===== src/rtl/spi_regfile_peripheral_pkg.sv =====
// Shared constants for the SPI register-file peripheral: frame geometry and
// R/W opcode values.
package spi_pkg;

  // Position of the R/W flag within the frame, counted from the first bit sent.
  localparam int RW_BIT_POS = 0;

  // Opcode carried in the R/W flag.
  localparam logic OP_WRITE = 1'b1;
  localparam logic OP_READ  = 1'b0;

  // Total frame length: R/W flag, address field, data field.
  function automatic int frame_bits(input int addr_w, input int data_w);
    return 1 + addr_w + data_w;
  endfunction

endpackage


===== src/rtl/spi_regfile_peripheral_if.sv =====
// Pin-side and core-side signal bundle of the SPI register-file peripheral.
interface spi_regfile_peripheral_if #(
  parameter int NUM_REGS = 5,
  parameter int ADDR_W   = 7,
  parameter int DATA_W   = 8
);
  logic                         sclk_raw;
  logic                         mosi_raw;
  logic                         cs_n_raw;
  logic                         miso;
  logic                         miso_oe;
  logic [NUM_REGS*DATA_W-1:0]   regs_flat;
  logic                         wr_pulse;
  logic [ADDR_W-1:0]            wr_addr;
  logic                         frame_err;

  modport slave (
    input  sclk_raw, mosi_raw, cs_n_raw,
    output miso, miso_oe, regs_flat, wr_pulse, wr_addr, frame_err
  );

  modport master (
    output sclk_raw, mosi_raw, cs_n_raw,
    input  miso, miso_oe, regs_flat, wr_pulse, wr_addr, frame_err
  );
endinterface


===== src/rtl/spi_regfile_peripheral_sync.sv =====
// Two-flop synchroniser with a trailing history flop for edge detection.
// RST_VAL sets the idle level the line is assumed to hold while in reset.
module spi_input_sync #(
  parameter logic RST_VAL = 1'b0
) (
  input  logic clk,
  input  logic rst_n,
  input  logic d_raw,
  output logic q,
  output logic rise,
  output logic fall
);
  logic r_meta;
  logic r_sync;
  logic r_prev;

  // Resynchronise the raw line and keep one cycle of history.
  always_ff @(posedge clk or negedge rst_n) begin
    if (!rst_n) begin
      r_meta <= RST_VAL;
      r_sync <= RST_VAL;
      r_prev <= RST_VAL;
    end else begin
      r_meta <= d_raw;
      r_sync <= r_meta;
      r_prev <= r_sync;
    end
  end

  assign q    = r_sync;
  assign rise = r_sync & ~r_prev;
  assign fall = ~r_sync & r_prev;
endmodule


===== src/rtl/spi_regfile_peripheral.sv =====
// SPI mode-0 slave exposing NUM_REGS registers of DATA_W bits to the core.
// Frame: R/W flag, ADDR_W address bits, DATA_W data bits, MSB first.
// Optional feature macro: SPI_READBACK_EN (register readback on MISO).
module spi_regfile_peripheral
  import spi_pkg::*;
#(
  parameter int NUM_REGS = 5,
  parameter int ADDR_W   = 7,
  parameter int DATA_W   = 8
) (
  input  logic clk,
  input  logic rst_n,
  spi_regfile_peripheral_if.slave bus
);
  localparam int FRAME_BITS = frame_bits(ADDR_W, DATA_W);
  localparam int RW_IDX     = FRAME_BITS - 1 - RW_BIT_POS;
  localparam int CNT_W      = $clog2(FRAME_BITS + 2);
  localparam logic [CNT_W-1:0]  CNT_FULL = CNT_W'(FRAME_BITS);
  localparam logic [CNT_W-1:0]  CNT_SAT  = CNT_W'(FRAME_BITS + 1);
  localparam logic [ADDR_W:0]   NUM_REGS_L = (ADDR_W + 1)'(NUM_REGS);

  logic w_sclk, w_sclk_rise, w_sclk_fall;
  logic w_mosi, w_mosi_rise_unused, w_mosi_fall_unused;
  logic w_cs_n, w_cs_rise, w_cs_fall;

  spi_input_sync #(.RST_VAL(1'b0)) u_sync_sclk (
    .clk(clk), .rst_n(rst_n), .d_raw(bus.sclk_raw),
    .q(w_sclk), .rise(w_sclk_rise), .fall(w_sclk_fall)
  );
  spi_input_sync #(.RST_VAL(1'b0)) u_sync_mosi (
    .clk(clk), .rst_n(rst_n), .d_raw(bus.mosi_raw),
    .q(w_mosi), .rise(w_mosi_rise_unused), .fall(w_mosi_fall_unused)
  );
  spi_input_sync #(.RST_VAL(1'b1)) u_sync_cs (
    .clk(clk), .rst_n(rst_n), .d_raw(bus.cs_n_raw),
    .q(w_cs_n), .rise(w_cs_rise), .fall(w_cs_fall)
  );

  logic [FRAME_BITS-1:0]      r_rx;
  logic [CNT_W-1:0]           r_bit_cnt;
  logic [NUM_REGS*DATA_W-1:0] r_regs;
  logic                       r_wr_pulse;
  logic [ADDR_W-1:0]          r_wr_addr;
  logic                       r_frame_err;

  logic [FRAME_BITS-1:0] w_rx_next;
  logic                  w_shift;
  logic                  w_rw;
  logic [ADDR_W-1:0]     w_addr;
  logic [DATA_W-1:0]     w_data;
  logic                  w_len_ok;
  logic                  w_in_range;
  logic                  w_sclk_level_unused;

  assign w_sclk_level_unused = w_sclk;
  assign w_rx_next  = {r_rx[FRAME_BITS-2:0], w_mosi};
  assign w_shift    = ~w_cs_n & w_sclk_rise;
  assign w_rw       = r_rx[RW_IDX];
  assign w_addr     = r_rx[DATA_W +: ADDR_W];
  assign w_data     = r_rx[DATA_W-1:0];
  assign w_len_ok   = (r_bit_cnt == CNT_FULL);
  assign w_in_range = ({1'b0, w_addr} < NUM_REGS_L);

  // Receive shifter and saturating bit counter, restarted at every CS_N fall.
  always_ff @(posedge clk or negedge rst_n) begin
    if (!rst_n) begin
      r_rx      <= '0;
      r_bit_cnt <= '0;
    end else if (w_cs_fall) begin
      r_rx      <= '0;
      r_bit_cnt <= '0;
    end else if (w_shift) begin
      r_rx <= w_rx_next;
      if (r_bit_cnt != CNT_SAT) begin
        r_bit_cnt <= r_bit_cnt + CNT_W'(1);
      end
    end
  end

  // End-of-frame commit: length check, then in-range writes update the bank.
  always_ff @(posedge clk or negedge rst_n) begin
    if (!rst_n) begin
      r_regs      <= '0;
      r_wr_pulse  <= 1'b0;
      r_wr_addr   <= '0;
      r_frame_err <= 1'b0;
    end else begin
      r_wr_pulse  <= 1'b0;
      r_frame_err <= 1'b0;
      if (w_cs_rise) begin
        if (!w_len_ok) begin
          r_frame_err <= 1'b1;
        end else if ((w_rw == OP_WRITE) && w_in_range) begin
          r_wr_pulse <= 1'b1;
          r_wr_addr  <= w_addr;
          for (int i = 0; i < NUM_REGS; i++) begin
            if (w_addr == ADDR_W'(i)) begin
              r_regs[i*DATA_W +: DATA_W] <= w_data;
            end
          end
        end
      end
    end
  end

  assign bus.regs_flat = r_regs;
  assign bus.wr_pulse  = r_wr_pulse;
  assign bus.wr_addr   = r_wr_addr;
  assign bus.frame_err = r_frame_err;

`ifdef SPI_READBACK_EN
  logic [DATA_W-1:0] r_tx;
  logic [DATA_W-1:0] w_rd_val;
  logic              w_cmd_rw;
  logic [ADDR_W-1:0] w_cmd_addr;

  // Command bits as they stand once the current SCLK rise is absorbed.
  assign w_cmd_rw   = w_rx_next[ADDR_W];
  assign w_cmd_addr = w_rx_next[ADDR_W-1:0];

  // Readback mux; out-of-range addresses read as zero.
  always_comb begin
    w_rd_val = '0;
    for (int i = 0; i < NUM_REGS; i++) begin
      if (w_cmd_addr == ADDR_W'(i)) begin
        w_rd_val = r_regs[i*DATA_W +: DATA_W];
      end
    end
  end

  // TX shifter: load on the last command bit, shift on falls during the data
  // phase only, so the first data bit is still on MISO at the next SCLK rise.
  always_ff @(posedge clk or negedge rst_n) begin
    if (!rst_n) begin
      r_tx <= '0;
    end else if (w_cs_fall) begin
      r_tx <= '0;
    end else if (w_shift && (r_bit_cnt == CNT_W'(ADDR_W))) begin
      r_tx <= (w_cmd_rw == OP_READ) ? w_rd_val : '0;
    end else if (~w_cs_n && w_sclk_fall && (r_bit_cnt > CNT_W'(ADDR_W + 1))) begin
      r_tx <= r_tx << 1;
    end
  end

  assign bus.miso    = r_tx[DATA_W-1];
  assign bus.miso_oe = ~w_cs_n;
`else
  logic w_sclk_fall_unused;
  assign w_sclk_fall_unused = w_sclk_fall;
  assign bus.miso    = 1'b0;
  assign bus.miso_oe = 1'b0;
`endif
endmodule


===== src/flat_wrapper.sv =====
// flat-port wrapper written by rule: the top's interface ports become plain ports
module spi_regfile_peripheral_flat import spi_pkg::*;
#(
  parameter int NUM_REGS = 5,
  parameter int ADDR_W   = 7,
  parameter int DATA_W   = 8
)
  (clk, rst_n, bus_sclk_raw, bus_mosi_raw, bus_cs_n_raw, bus_miso, bus_miso_oe, bus_regs_flat, bus_wr_pulse, bus_wr_addr, bus_frame_err);
  spi_regfile_peripheral_if #(.NUM_REGS(NUM_REGS), .ADDR_W(ADDR_W), .DATA_W(DATA_W)) bus_i ();
  input  logic clk;
  input  logic rst_n;
  input wire logic [$bits(bus_i.sclk_raw)-1:0] bus_sclk_raw;
  input wire logic [$bits(bus_i.mosi_raw)-1:0] bus_mosi_raw;
  input wire logic [$bits(bus_i.cs_n_raw)-1:0] bus_cs_n_raw;
  output wire logic [$bits(bus_i.miso)-1:0] bus_miso;
  output wire logic [$bits(bus_i.miso_oe)-1:0] bus_miso_oe;
  output wire logic [$bits(bus_i.regs_flat)-1:0] bus_regs_flat;
  output wire logic [$bits(bus_i.wr_pulse)-1:0] bus_wr_pulse;
  output wire logic [$bits(bus_i.wr_addr)-1:0] bus_wr_addr;
  output wire logic [$bits(bus_i.frame_err)-1:0] bus_frame_err;
  assign bus_i.sclk_raw = bus_sclk_raw;
  assign bus_i.mosi_raw = bus_mosi_raw;
  assign bus_i.cs_n_raw = bus_cs_n_raw;
  assign bus_miso = bus_i.miso;
  assign bus_miso_oe = bus_i.miso_oe;
  assign bus_regs_flat = bus_i.regs_flat;
  assign bus_wr_pulse = bus_i.wr_pulse;
  assign bus_wr_addr = bus_i.wr_addr;
  assign bus_frame_err = bus_i.frame_err;
  spi_regfile_peripheral #(.NUM_REGS(NUM_REGS), .ADDR_W(ADDR_W), .DATA_W(DATA_W)) u_core (.clk(clk), .rst_n(rst_n), .bus(bus_i));
endmodule

===== config.mk =====
export PLATFORM = ihp-sg13g2
export DESIGN_NAME = spi_regfile_peripheral_flat
export DESIGN_NICKNAME = d
export VERILOG_FILES = /design/src/rtl/spi_regfile_peripheral_pkg.sv /design/src/rtl/spi_regfile_peripheral_if.sv /design/src/rtl/spi_regfile_peripheral_sync.sv /design/src/rtl/spi_regfile_peripheral.sv /design/src/flat_wrapper.sv
export SDC_FILE = /design/constraint.sdc
export NUM_CORES = 1
export LEC_CHECK = 0
export ABC_AREA = 0
export BUFFER_PORTS_ARGS = -buffer_cell sg13g2_buf_2
export CAP_MARGIN = 20
export CORE_ASPECT_RATIO = 0.6
export CORE_MARGIN = 20
export CORE_UTILIZATION = 60
export CTS_BUF_LIST = sg13g2_buf_8
export DETAILED_ROUTE_END_ITERATION = 10
export PLACE_DENSITY = 0.95
export SYNTH_ARGS = -nofsm -noshare
export SYNTH_HDL_FRONTEND = slang
export SYNTH_SLANG_ARGS = --single-unit

===== constraint.sdc =====
create_clock -name clk -period 3.55 [get_ports clk]
set_clock_uncertainty 0.15 [all_clocks]
set_input_delay 0.5325 -clock clk [delete_from_list [all_inputs] [get_ports clk]]
set_output_delay 0.5325 -clock clk [all_outputs]
set_load 0.05 [all_outputs]

==> results.sh, run 1 <==
export IMPL_clkTransAtPathRegs_ns=0.03
export IMPL_drive_gt1_frac=0.243
export IMPL_synth_top_area_share=0.675
export IMPL_cp_max_fo=8
export IMPL_ir_worst_vdd_uv=3000
export IMPL_max_slew_margin=0.748
export IMPL_synth_seq_area_share=0.675
export IMPL_die_area_sq_um=19100
export IMPL_first_pass_iters=4
export IMPL_required_ns=3.50
export IMPL_portBuffers=53
export IMPL_die_w_microns=165
export IMPL_drtIter0Drc=100
export IMPL_grt_usage=0.0686
export IMPL_area_delta_synth_final_pct=16.0
export IMPL_hold_viol=0
export IMPL_syn_area_per_cell_sq_um=23.8
export IMPL_cts_hold_buf=0
export IMPL_pin_count=56
export IMPL_grt_pass1_vias=2144
export IMPL_grt_overflow=0
export IMPL_vias=2002
export IMPL_ctsHtreeMaxLevel=4
export IMPL_routed_wl_mm=9.47
export IMPL_synthMuxAreaShare=0.135
export IMPL_core_rowCount=19
export IMPL_drc_errors=0
export IMPL_insertion_delay_ns=0.23
export IMPL_cts_buffers=17
export IMPL_antennaDiodeCount=0
export IMPL_hp_class="reg -> reg"
export IMPL_violations="max-fanout violations"
export IMPL_die_height_microns=115
export IMPL_crit_type="reg -> reg"
export IMPL_initial_utilization=0.632
export IMPL_synth_compound_area_frac=0.0336
export IMPL_max_freq_mhz=517
export IMPL_finalSetupViolCount=0
export IMPL_drv_fanout=1
export IMPL_nets=322
export IMPL_yosys_area_share_xor_xnor=0.00769
export IMPL_cts_tree="built"
export IMPL_ys_ff_latch=78
export IMPL_cts_resized=0
export IMPL_status="complete, but fails checks"
export IMPL_p_per_area_nw_per_um2=273
export IMPL_cp_common_cell="nor4_2"
export IMPL_place_detailed_hpwl_mm=7.11
export IMPL_worst_setup_path_end_kind="register"
export IMPL_netlist_area_sq_um=5660
export IMPL_critPathSlowestCell="nor4_2"
export IMPL_cap_violations=0
export IMPL_period_share=0.545
export IMPL_synth_comb_area_leader="multiplexers"
export IMPL_grt_pass1_wl_mm=14.7
export IMPL_tns_ns=0
export IMPL_synth_distinct_cells=26
export IMPL_cts_buffer_depth=2
export IMPL_min_period_ns=1.93
export IMPL_antenna_found_initial=0
export IMPL_core_sq_um=8960
export IMPL_cts_root_buf="buf_8"
export IMPL_fillCellCount=365
export IMPL_yosys_area_top_type="dfrbpq_1"
export IMPL_p_total_mw=1.80
export IMPL_taps=0
export IMPL_synth_flop_cell="dfrbpq_1"
export IMPL_wl_per_cell_microns=29.9
export IMPL_drv_slew=0
export IMPL_viasPerCell=6.32
export IMPL_leakagePower_nw=193
export IMPL_grt_max_degree=17
export IMPL_clock_sinks=78
export IMPL_ant_nets=0
export IMPL_gp_congestion=0.526
export IMPL_synth_area_leaders="dfrbpq_1, mux2_1, nand2_1"
export IMPL_worst_pin_slew_ns=0.632
export IMPL_slowest_delay_ns=0.60
export IMPL_start_kind="register"
export IMPL_synth_simple_area_share=0.116
export IMPL_crit_chain="nor4_2, nand4_1, nor4_2, mux2_1"
export IMPL_ys_warn_count=1
export IMPL_grt_setup_unrepaired="false"
export IMPL_arrival_ns=1.89
export IMPL_postCtsSetupRepairBufs=0
export IMPL_synthCells=238
cells in the final DEF (no fill, tap or decap), drive strengths merged:
cell	n
a21oi	18
and2	5
and3	1
and4	1
buf	89
dfrbpq	78
inv	11
mux2	42
nand2	34
nand2b	3
nand3	3
nand3b	1
nand4	2
nor2	8
nor2b	2
nor3	3
nor4	7
o21ai	3
or2	1
tielo	2
xnor2	3
cell families (layout without fill, tap and decap cells):
| family | after synthesis | after routing |
|---|---|---|
| buf+inv | 22 | 100 |
| mux | 42 | 42 |
| flops | 78 | 78 |
| xor+xnor | 3 | 3 |
| compound gates | 21 | 21 |
| simple gates | 71 | 71 |
| other cells | 1 | 2 |
final cells by class:
class                           count  area, sq um  share of cell area
Tie cell                            2         14.5             0.00221
Inverter                            9         50.8             0.00773
Sequential cell                    78         3820               0.582
Timing Repair Buffer               72          619              0.0942
Clock inverter                      2         10.9             0.00166
Multi-Input combinational cell    137         1650               0.251
Clock buffer                       17          401              0.0610
routing by layer:
layer | global-route usage | vias to the layer above | wire [microns] | part of all wire
Metal5 | 0 | - | 0 | 0
Metal1 | - | 1020 | - | -
Metal3 | 0.125 | 36 | 4790 | 0.51
Metal2 | 0.151 | 946 | 4570 | 0.48
Metal4 | 0 | 0 | 111 | 0.012
state kept, by name, summed over array words and instances (netlist names):
register                   flops
u_core.u_sync_cs.q             1
u_core.bus.wr_pulse            1
u_core.u_sync_sclk.q           1
u_core.bus.frame_err           1
u_core.u_sync_mosi.q           1
u_core.u_sync_sclk.r_meta      1
u_core.r_bit_cnt               5
u_core.bus.regs_flat          40
u_core.u_sync_cs.r_prev        1
u_core.r_rx                   16
u_core.bus.wr_addr             7
u_core.u_sync_sclk.r_prev      1
u_core.u_sync_mosi.r_meta      1
u_core.u_sync_cs.r_meta        1
synthesized netlist by cell type, types with 2 or more instances:
master and number:
buf_1 9, buf_4 3, mux2_1 42, dfrbpq_1 78, nor4_1 2, nor2_1 7
and2_1 5, xnor2_1 3, nor3_1 3, nand2_1 34, nand2b_1 3, nor4_2 5
nand4_1 2, nor2b_1 2, a21oi_1 18, nand3_1 3, o21ai_1 3, inv_1 8
stage by stage:
stage                     utilization  hold slack (ns)  std cells  instance area, sq um  worst slack [ns]
after CTS                       0.733           0.0408        317                  6570              1.61
final                           0.733           0.0409        317                  6570              1.62
after floorplan                     -           0.0336        239                  5670              2.17
after global routing            0.733           0.0426        317                  6570              1.47
after global placement          0.687           0.0339        298                  6160              1.74
after detailed placement        0.687           0.0342        298                  6160              1.63
final timing paths:
check                                           endpoint  slack (ns)  cells after the start               startpoint
worst max-delay path            u_core.bus.regs_flat[13]        1.62                      4          u_core.r_rx[11]
worst min-delay path                  u_core.u_sync_cs.q        0.04                      0  u_core.u_sync_cs.r_meta
worst max register to register  u_core.bus.regs_flat[13]        1.62                      4          u_core.r_rx[11]
worst min register to register        u_core.u_sync_cs.q        0.04                      0  u_core.u_sync_cs.r_meta
max in group asynchronous            u_core.r_bit_cnt[4]        2.08                      4                    rst_n
min in group asynchronous       u_core.bus.regs_flat[10]        0.39                      1                    rst_n
worst max-delay path: cells and delay by family, from the launching register on:
family | cells | cell delay [ns]
AND/OR/NAND/NOR | 3 | 1.19
multiplexers | 1 | 0.29
flip-flops | 1 | 0.20
where the power goes:
| part | total, mW | internal [mW] | switching, mW |
|---|---|---|---|
| sequential | 1.20 | 1.20 | 0.00404 |
| combinational | 0.0313 | 0.00731 | 0.0240 |
| clock | 0.565 | 0.349 | 0.216 |
Note: power is estimated with default switching activity, not from simulation.
==> run 2, diff against run 1 <==
CORE_UTILIZATION = 51   (was 60)
PLACE_DENSITY = 0.91   (was 0.95)
clock period = 1.6 ns   (was 3.55 ns; I/O delays follow)
==> run 2 against run 1 <==
Compared with the run above: the flow still finishes with violations (max-fanout violations); highest routed layer unchanged; utilization down 7.9 points; sequential share of layout area down 1.3 points; critical path type unchanged; cell area up 2.3%; sequential cell count unchanged.
==> results.sh, run 2 (synthesis results as in run 1) <==
export IMPL_status="complete, but fails checks"
export IMPL_violations="max-fanout violations"
export IMPL_first_pass_iters=5
export IMPL_routed_wl_mm=9.61
export IMPL_crit_chain="nand2b_1, nor4_1, and4_2, mux2_1"
export IMPL_portBuffers=53
export IMPL_drv_slew=0
export IMPL_insertion_delay_ns=0.23
export IMPL_p_seq_frac=0.665
export IMPL_viasPerCell=6.01
export IMPL_min_period_ns=1.46
export IMPL_pre_cts_slack_ns=0.0843
export IMPL_grt_setup_unrepaired="false"
export IMPL_critical_path_top_delay_family="simple AND/OR/NAND/NOR gates"
export IMPL_whs_path_depth=0
export IMPL_place_detailed_hpwl_mm=7.13
export IMPL_drv_fanout=1
export IMPL_vias=1994
export IMPL_cap_violations=0
export IMPL_clkPwrFrac=0.316
export IMPL_cts_tree="built"
export IMPL_gp_congestion=0.526
export IMPL_p_int_mw=3.45
export IMPL_hold_end="u_core.u_sync_mosi.q"
export IMPL_cts_buffer_depth=2
export IMPL_core_sq_um=10300
export IMPL_period_share=0.915
export IMPL_grt_pass1_vias=2197
export IMPL_worst_pin_slew_ns=0.318
export IMPL_initial_utilization=0.551
export IMPL_nets=337
export IMPL_rr_endpoint="u_core.bus.regs_flat[38]"
export IMPL_grt_max_degree=17
export IMPL_tns_ns=0
export IMPL_final_common_cell="dfrbpq_1"
export IMPL_max_slew_margin=0.873
export IMPL_p_per_area_nw_per_um2=596
export IMPL_pin_count=56
export IMPL_postCtsSetupRepairBufs=0
export IMPL_grt_overflow=0
export IMPL_drtIter0Drc=69
export IMPL_drive_gt1_frac=0.253
export IMPL_die_w_microns=176
export IMPL_drc_errors=0
export IMPL_swShare=0.138
export IMPL_p_sw_uw=552
export IMPL_largest_register_ffs=40
export IMPL_clkTransAtPathRegs_ns=0.03
export IMPL_reg2reg_from="u_core.r_bit_cnt[3]"
export IMPL_ir_worst_vdd_uv=4620
export IMPL_min_from="u_core.u_sync_mosi.r_meta"
export IMPL_leakagePower_nw=269
export IMPL_start_kind="register"
export IMPL_ant_nets=0
export IMPL_die_height_microns=122
export IMPL_hp_class="reg -> reg"
export IMPL_hold_viol=0
export IMPL_clock_sinks=78
export IMPL_path_buf_inv=0
export IMPL_arrival_ns=1.42
export IMPL_rrSetupSlack_ns=0.14
export IMPL_critPathSlowestCell="and4_2"
export IMPL_grt_usage=0.0641
export IMPL_worst_setup_path_end_kind="register"
export IMPL_slowest_delay_ns=0.39
export IMPL_cp_max_fo=8
export IMPL_core_rowCount=20
export IMPL_antennaDiodeCount=0
export IMPL_p_comb_frac=0.019
export IMPL_holdWs_ns=0.0415
export IMPL_area_delta_synth_final_pct=18.6
export IMPL_antenna_found_initial=0
export IMPL_required_ns=1.55
export IMPL_die_area_sq_um=21400
export IMPL_p_total_mw=4.00
export IMPL_final_cell_mix="dfrbpq_1, buf_2, mux2_1"
export IMPL_taps=0
export IMPL_reg2reg_depth=4
export IMPL_wl_per_cell_microns=29.0
export IMPL_cts_root_buf="buf_8"
export IMPL_crit_type="reg -> reg"
export IMPL_ctsHtreeMaxLevel=4
export IMPL_cts_buffers=17
export IMPL_finalSetupViolCount=0
export IMPL_worst_slack_ns=0.136
export IMPL_grt_pass1_wl_mm=15.0
export IMPL_max_freq_mhz=683
[run 2: stage by stage]
| stage | cells | cell area (sq um) | util |
|---|---|---|---|
| after CTS | 332 | 6720 | 0.654 |
| after global placement | 310 | 6250 | 0.609 |
| final | 332 | 6720 | 0.654 |
| after detailed placement | 310 | 6250 | 0.609 |
| after global routing | 332 | 6720 | 0.654 |
| after floorplan | 239 | 5670 | - |
[run 2: layer usage]
| metal | vias up | wire length, microns | track usage | part of all wire |
|---|---|---|---|---|
| Metal3 | 19 | 5100 | 0.120 | 0.53 |
| Metal2 | 920 | 4430 | 0.139 | 0.46 |
| Metal4 | 0 | 83 | 0 | 0.0086 |
| Metal1 | 1055 | - | - | - |
| Metal5 | - | 0 | 0 | 0 |
[run 2: worst max-delay path by stage]
stage | from | end | cells after the start
detailed placement | u_core.r_bit_cnt[3] | u_core.bus.regs_flat[34] | 4
floorplan | u_core.r_bit_cnt[2] | u_core.bus.regs_flat[0] | 5
CTS | u_core.r_bit_cnt[3] | u_core.bus.regs_flat[33] | 4
finish | u_core.r_bit_cnt[3] | u_core.bus.regs_flat[38] | 4
global route | u_core.r_bit_cnt[3] | u_core.bus.regs_flat[33] | 4
global placement | u_core.r_bit_cnt[3] | u_core.bus.regs_flat[35] | 4
[run 2: area by class of cell]
class                   count  area (sq um)
inverters                   9          50.8
multi-input cells         137          1650
clock buffers              17           401
fillers                   457          3550
flip-flops and latches     78          3820
clock inverters             2          10.9
repair buffers             87           766
tie cells                   2          14.5
[run 2: what timing repair did]
action,4_1_cts,5_1_grt
hold buffers,3,0
setup endpoints to repair,0,8
hold endpoints to repair,3,0
resized for setup,0,1
[run 2: power groups by stage]
stage	clock network (mW)	logic [mW]	registers [mW]
2_1_floorplan	0	0.0259	2.69
3_3_place_gp	0	0.0697	2.68
3_5_place_dp	0	0.0720	2.68
4_1_cts	1.28	0.0775	2.66
6_report	1.26	0.0775	2.66
5_1_grt	1.35	0.0854	2.66
[run 2: worst reg2reg max path: stages (launching register included)]
cell and delay, ns:
dfrbpq_1 0.21, nand2b_1 0.12, nor4_1 0.27, and4_2 0.39, mux2_1 0.21
==> run 3, diff against run 2 <==
==> constraint.sdc (replaced) <==
create_clock -name clk -period 1.6 [get_ports clk]
set_clock_uncertainty 0.15 [all_clocks]
set_input_delay 0 -clock clk [delete_from_list [all_inputs] [get_ports clk]]
set_output_delay 0 -clock clk [all_outputs]
set_load 0.05 [all_outputs]
==> run 3 against run 2 <==
Compared with the run above: the flow still finishes with violations (max-fanout violations); cell area grew 0.19%; hold slack is essentially flat; setup slack lost 0.012 ns; register-to-register slack is essentially flat; power shrank 0.19%; critical path type unchanged; critical endpoint is now u_core.bus.regs_flat[36]; largest cell class unchanged.
==> results.sh, run 3 (synthesis results as in run 1) <==
export IMPL_crit_type="reg -> reg"
export IMPL_cp_max_fo=8
export IMPL_worst_setup_path_end_kind="register"
export IMPL_vias=1966
export IMPL_start_kind="register"
export IMPL_place_detailed_hpwl_mm=7.07
export IMPL_wl_per_cell_microns=28.2
export IMPL_cts_buffers=17
export IMPL_clock_sinks=78
export IMPL_path_buf_inv=0
export IMPL_final_cell_mix="dfrbpq_1, buf_2, mux2_1"
export IMPL_tns_ns=0
export IMPL_gp_congestion=0.522
export IMPL_taps=0
export IMPL_dp_cells=310
export IMPL_cp_depth=4
export IMPL_antennaDiodeCount=0
export IMPL_crit_end="u_core.bus.regs_flat[36]"
export IMPL_slowest_delay_ns=0.40
export IMPL_ctsHtreeMaxLevel=4
export IMPL_insertion_delay_ns=0.23
export IMPL_rrSetupSlack_ns=0.12
export IMPL_fillCellCount=444
export IMPL_core_rowCount=20
export IMPL_grt_pass1_vias=2150
export IMPL_hold_viol=0
export IMPL_drv_fanout=1
export IMPL_ant_nets=0
export IMPL_cts_root_buf="buf_8"
export IMPL_pin_count=56
export IMPL_min_period_ns=1.48
export IMPL_final_common_cell="dfrbpq_1"
export IMPL_clkTransAtPathRegs_ns=0.03
export IMPL_core_sq_um=10300
export IMPL_die_w_microns=176
export IMPL_drv_slew=0
export IMPL_die_area_sq_um=21400
export IMPL_worst_pin_slew_ns=0.313
export IMPL_grt_max_degree=17
export IMPL_max_freq_mhz=678
export IMPL_grt_usage=0.0628
export IMPL_routed_wl_mm=9.40
export IMPL_leakagePower_nw=273
export IMPL_p_per_area_nw_per_um2=594
export IMPL_ir_worst_vdd_uv=17500
export IMPL_drive_gt1_frac=0.246
export IMPL_antenna_found_initial=0
export IMPL_area_delta_synth_final_pct=18.8
export IMPL_wl_metal2_mm=4.22
export IMPL_portBuffers=53
export IMPL_cts_buffer_depth=2
export IMPL_arrival_ns=1.43
export IMPL_grt_pass1_wl_mm=14.6
export IMPL_period_share=0.922
export IMPL_cts_tree="built"
export IMPL_wl_metal3_mm=5.07
export IMPL_critPathSlowestCell="and4_2"
export IMPL_required_ns=1.56
export IMPL_critical_path_top_delay_family="simple AND/OR/NAND/NOR gates"
export IMPL_post_route_util=0.655
export IMPL_top_layer_used="Metal4"
export IMPL_status="complete, but fails checks"
export IMPL_die_height_microns=122
export IMPL_reg2reg_from="u_core.r_bit_cnt[3]"
export IMPL_first_pass_iters=4
export IMPL_violations="max-fanout violations"
export IMPL_viasPerCell=5.90
export IMPL_grt_overflow=0
export IMPL_grt_setup_unrepaired="false"
export IMPL_drc_errors=0
export IMPL_layout_cells_non_filler=333
export IMPL_holdWs_ns=0.0416
export IMPL_initial_utilization=0.551
export IMPL_finalSetupViolCount=0
export IMPL_nets=338
export IMPL_rr_endpoint="u_core.bus.regs_flat[36]"
export IMPL_startpoint="u_core.r_bit_cnt[3]"
export IMPL_max_slew_margin=0.875
export IMPL_reg2reg_depth=4
export IMPL_crit_chain="nand2b_1, nor4_1, and4_2, mux2_1"
export IMPL_dr_wl_metal4_microns=107
export IMPL_cap_violations=0
export IMPL_largest_register_ffs=40
export IMPL_hp_class="reg -> reg"
export IMPL_drtIter0Drc=73
export IMPL_p_total_mw=3.99
[run 3: cell count changes in the layout (fill, tap and decap cells not counted), sizes merged]
cell | before | now
dlygate4sd3 | 3 | 4
[run 3: final cells by class]
type,count,area [sq um],area share
Multi-Input combinational cell,137,1650,0.246
Sequential cell,78,3820,0.568
Tie cell,2,14.5,0.00216
Timing Repair Buffer,88,778,0.116
Clock inverter,2,10.9,0.00162
Inverter,9,50.8,0.00755
Clock buffer,17,401,0.0596
[run 3: worst min path at each step]
| stage | from | endpoint | slack [ns] | cells after the start |
|---|---|---|---|---|
| 2_1_floorplan | bus_mosi_raw | u_core.u_sync_mosi.r_meta | -0.12 | 0 |
| 3_3_place_gp | bus_mosi_raw | u_core.u_sync_mosi.r_meta | -0.06 | 1 |
| 3_5_place_dp | bus_sclk_raw | u_core.u_sync_sclk.r_meta | -0.06 | 1 |
| 4_1_cts | u_core.u_sync_sclk.r_meta | u_core.u_sync_sclk.q | 0.04 | 0 |
| 5_1_grt | u_core.u_sync_sclk.r_meta | u_core.u_sync_sclk.q | 0.04 | 0 |
| 6_report | u_core.u_sync_sclk.r_meta | u_core.u_sync_sclk.q | 0.04 | 0 |
[run 3: timing repair]
action,CTS,global route
hold buffers,4,0
hold endpoints to repair,8,0
setup buffers,0,0
resized for setup,0,1
setup endpoints to repair,0,8
[run 3: per-stage QoR]
stage | area, sq um | setup slack (ns)
final | 6730 | 0.124
after global routing | 6730 | 0.0255
after CTS | 6730 | 0.0558
after detailed placement | 6250 | 0.0586
after global placement | 6250 | 0.142
after floorplan | 5670 | 0.220
[run 3: layer usage]
metal / vias up / global-route usage
Metal1: 1056 / -
Metal2: 891 / 0.136
Metal3: 19 / 0.117
Metal4: 0 / 0
Metal5: - / 0
[run 3: report_power, final]
part,internal [mW],switching [mW]
clock,0.775,0.482
combinational,0.0232,0.0535
sequential,2.65,0.00883
total,3.45,0.544
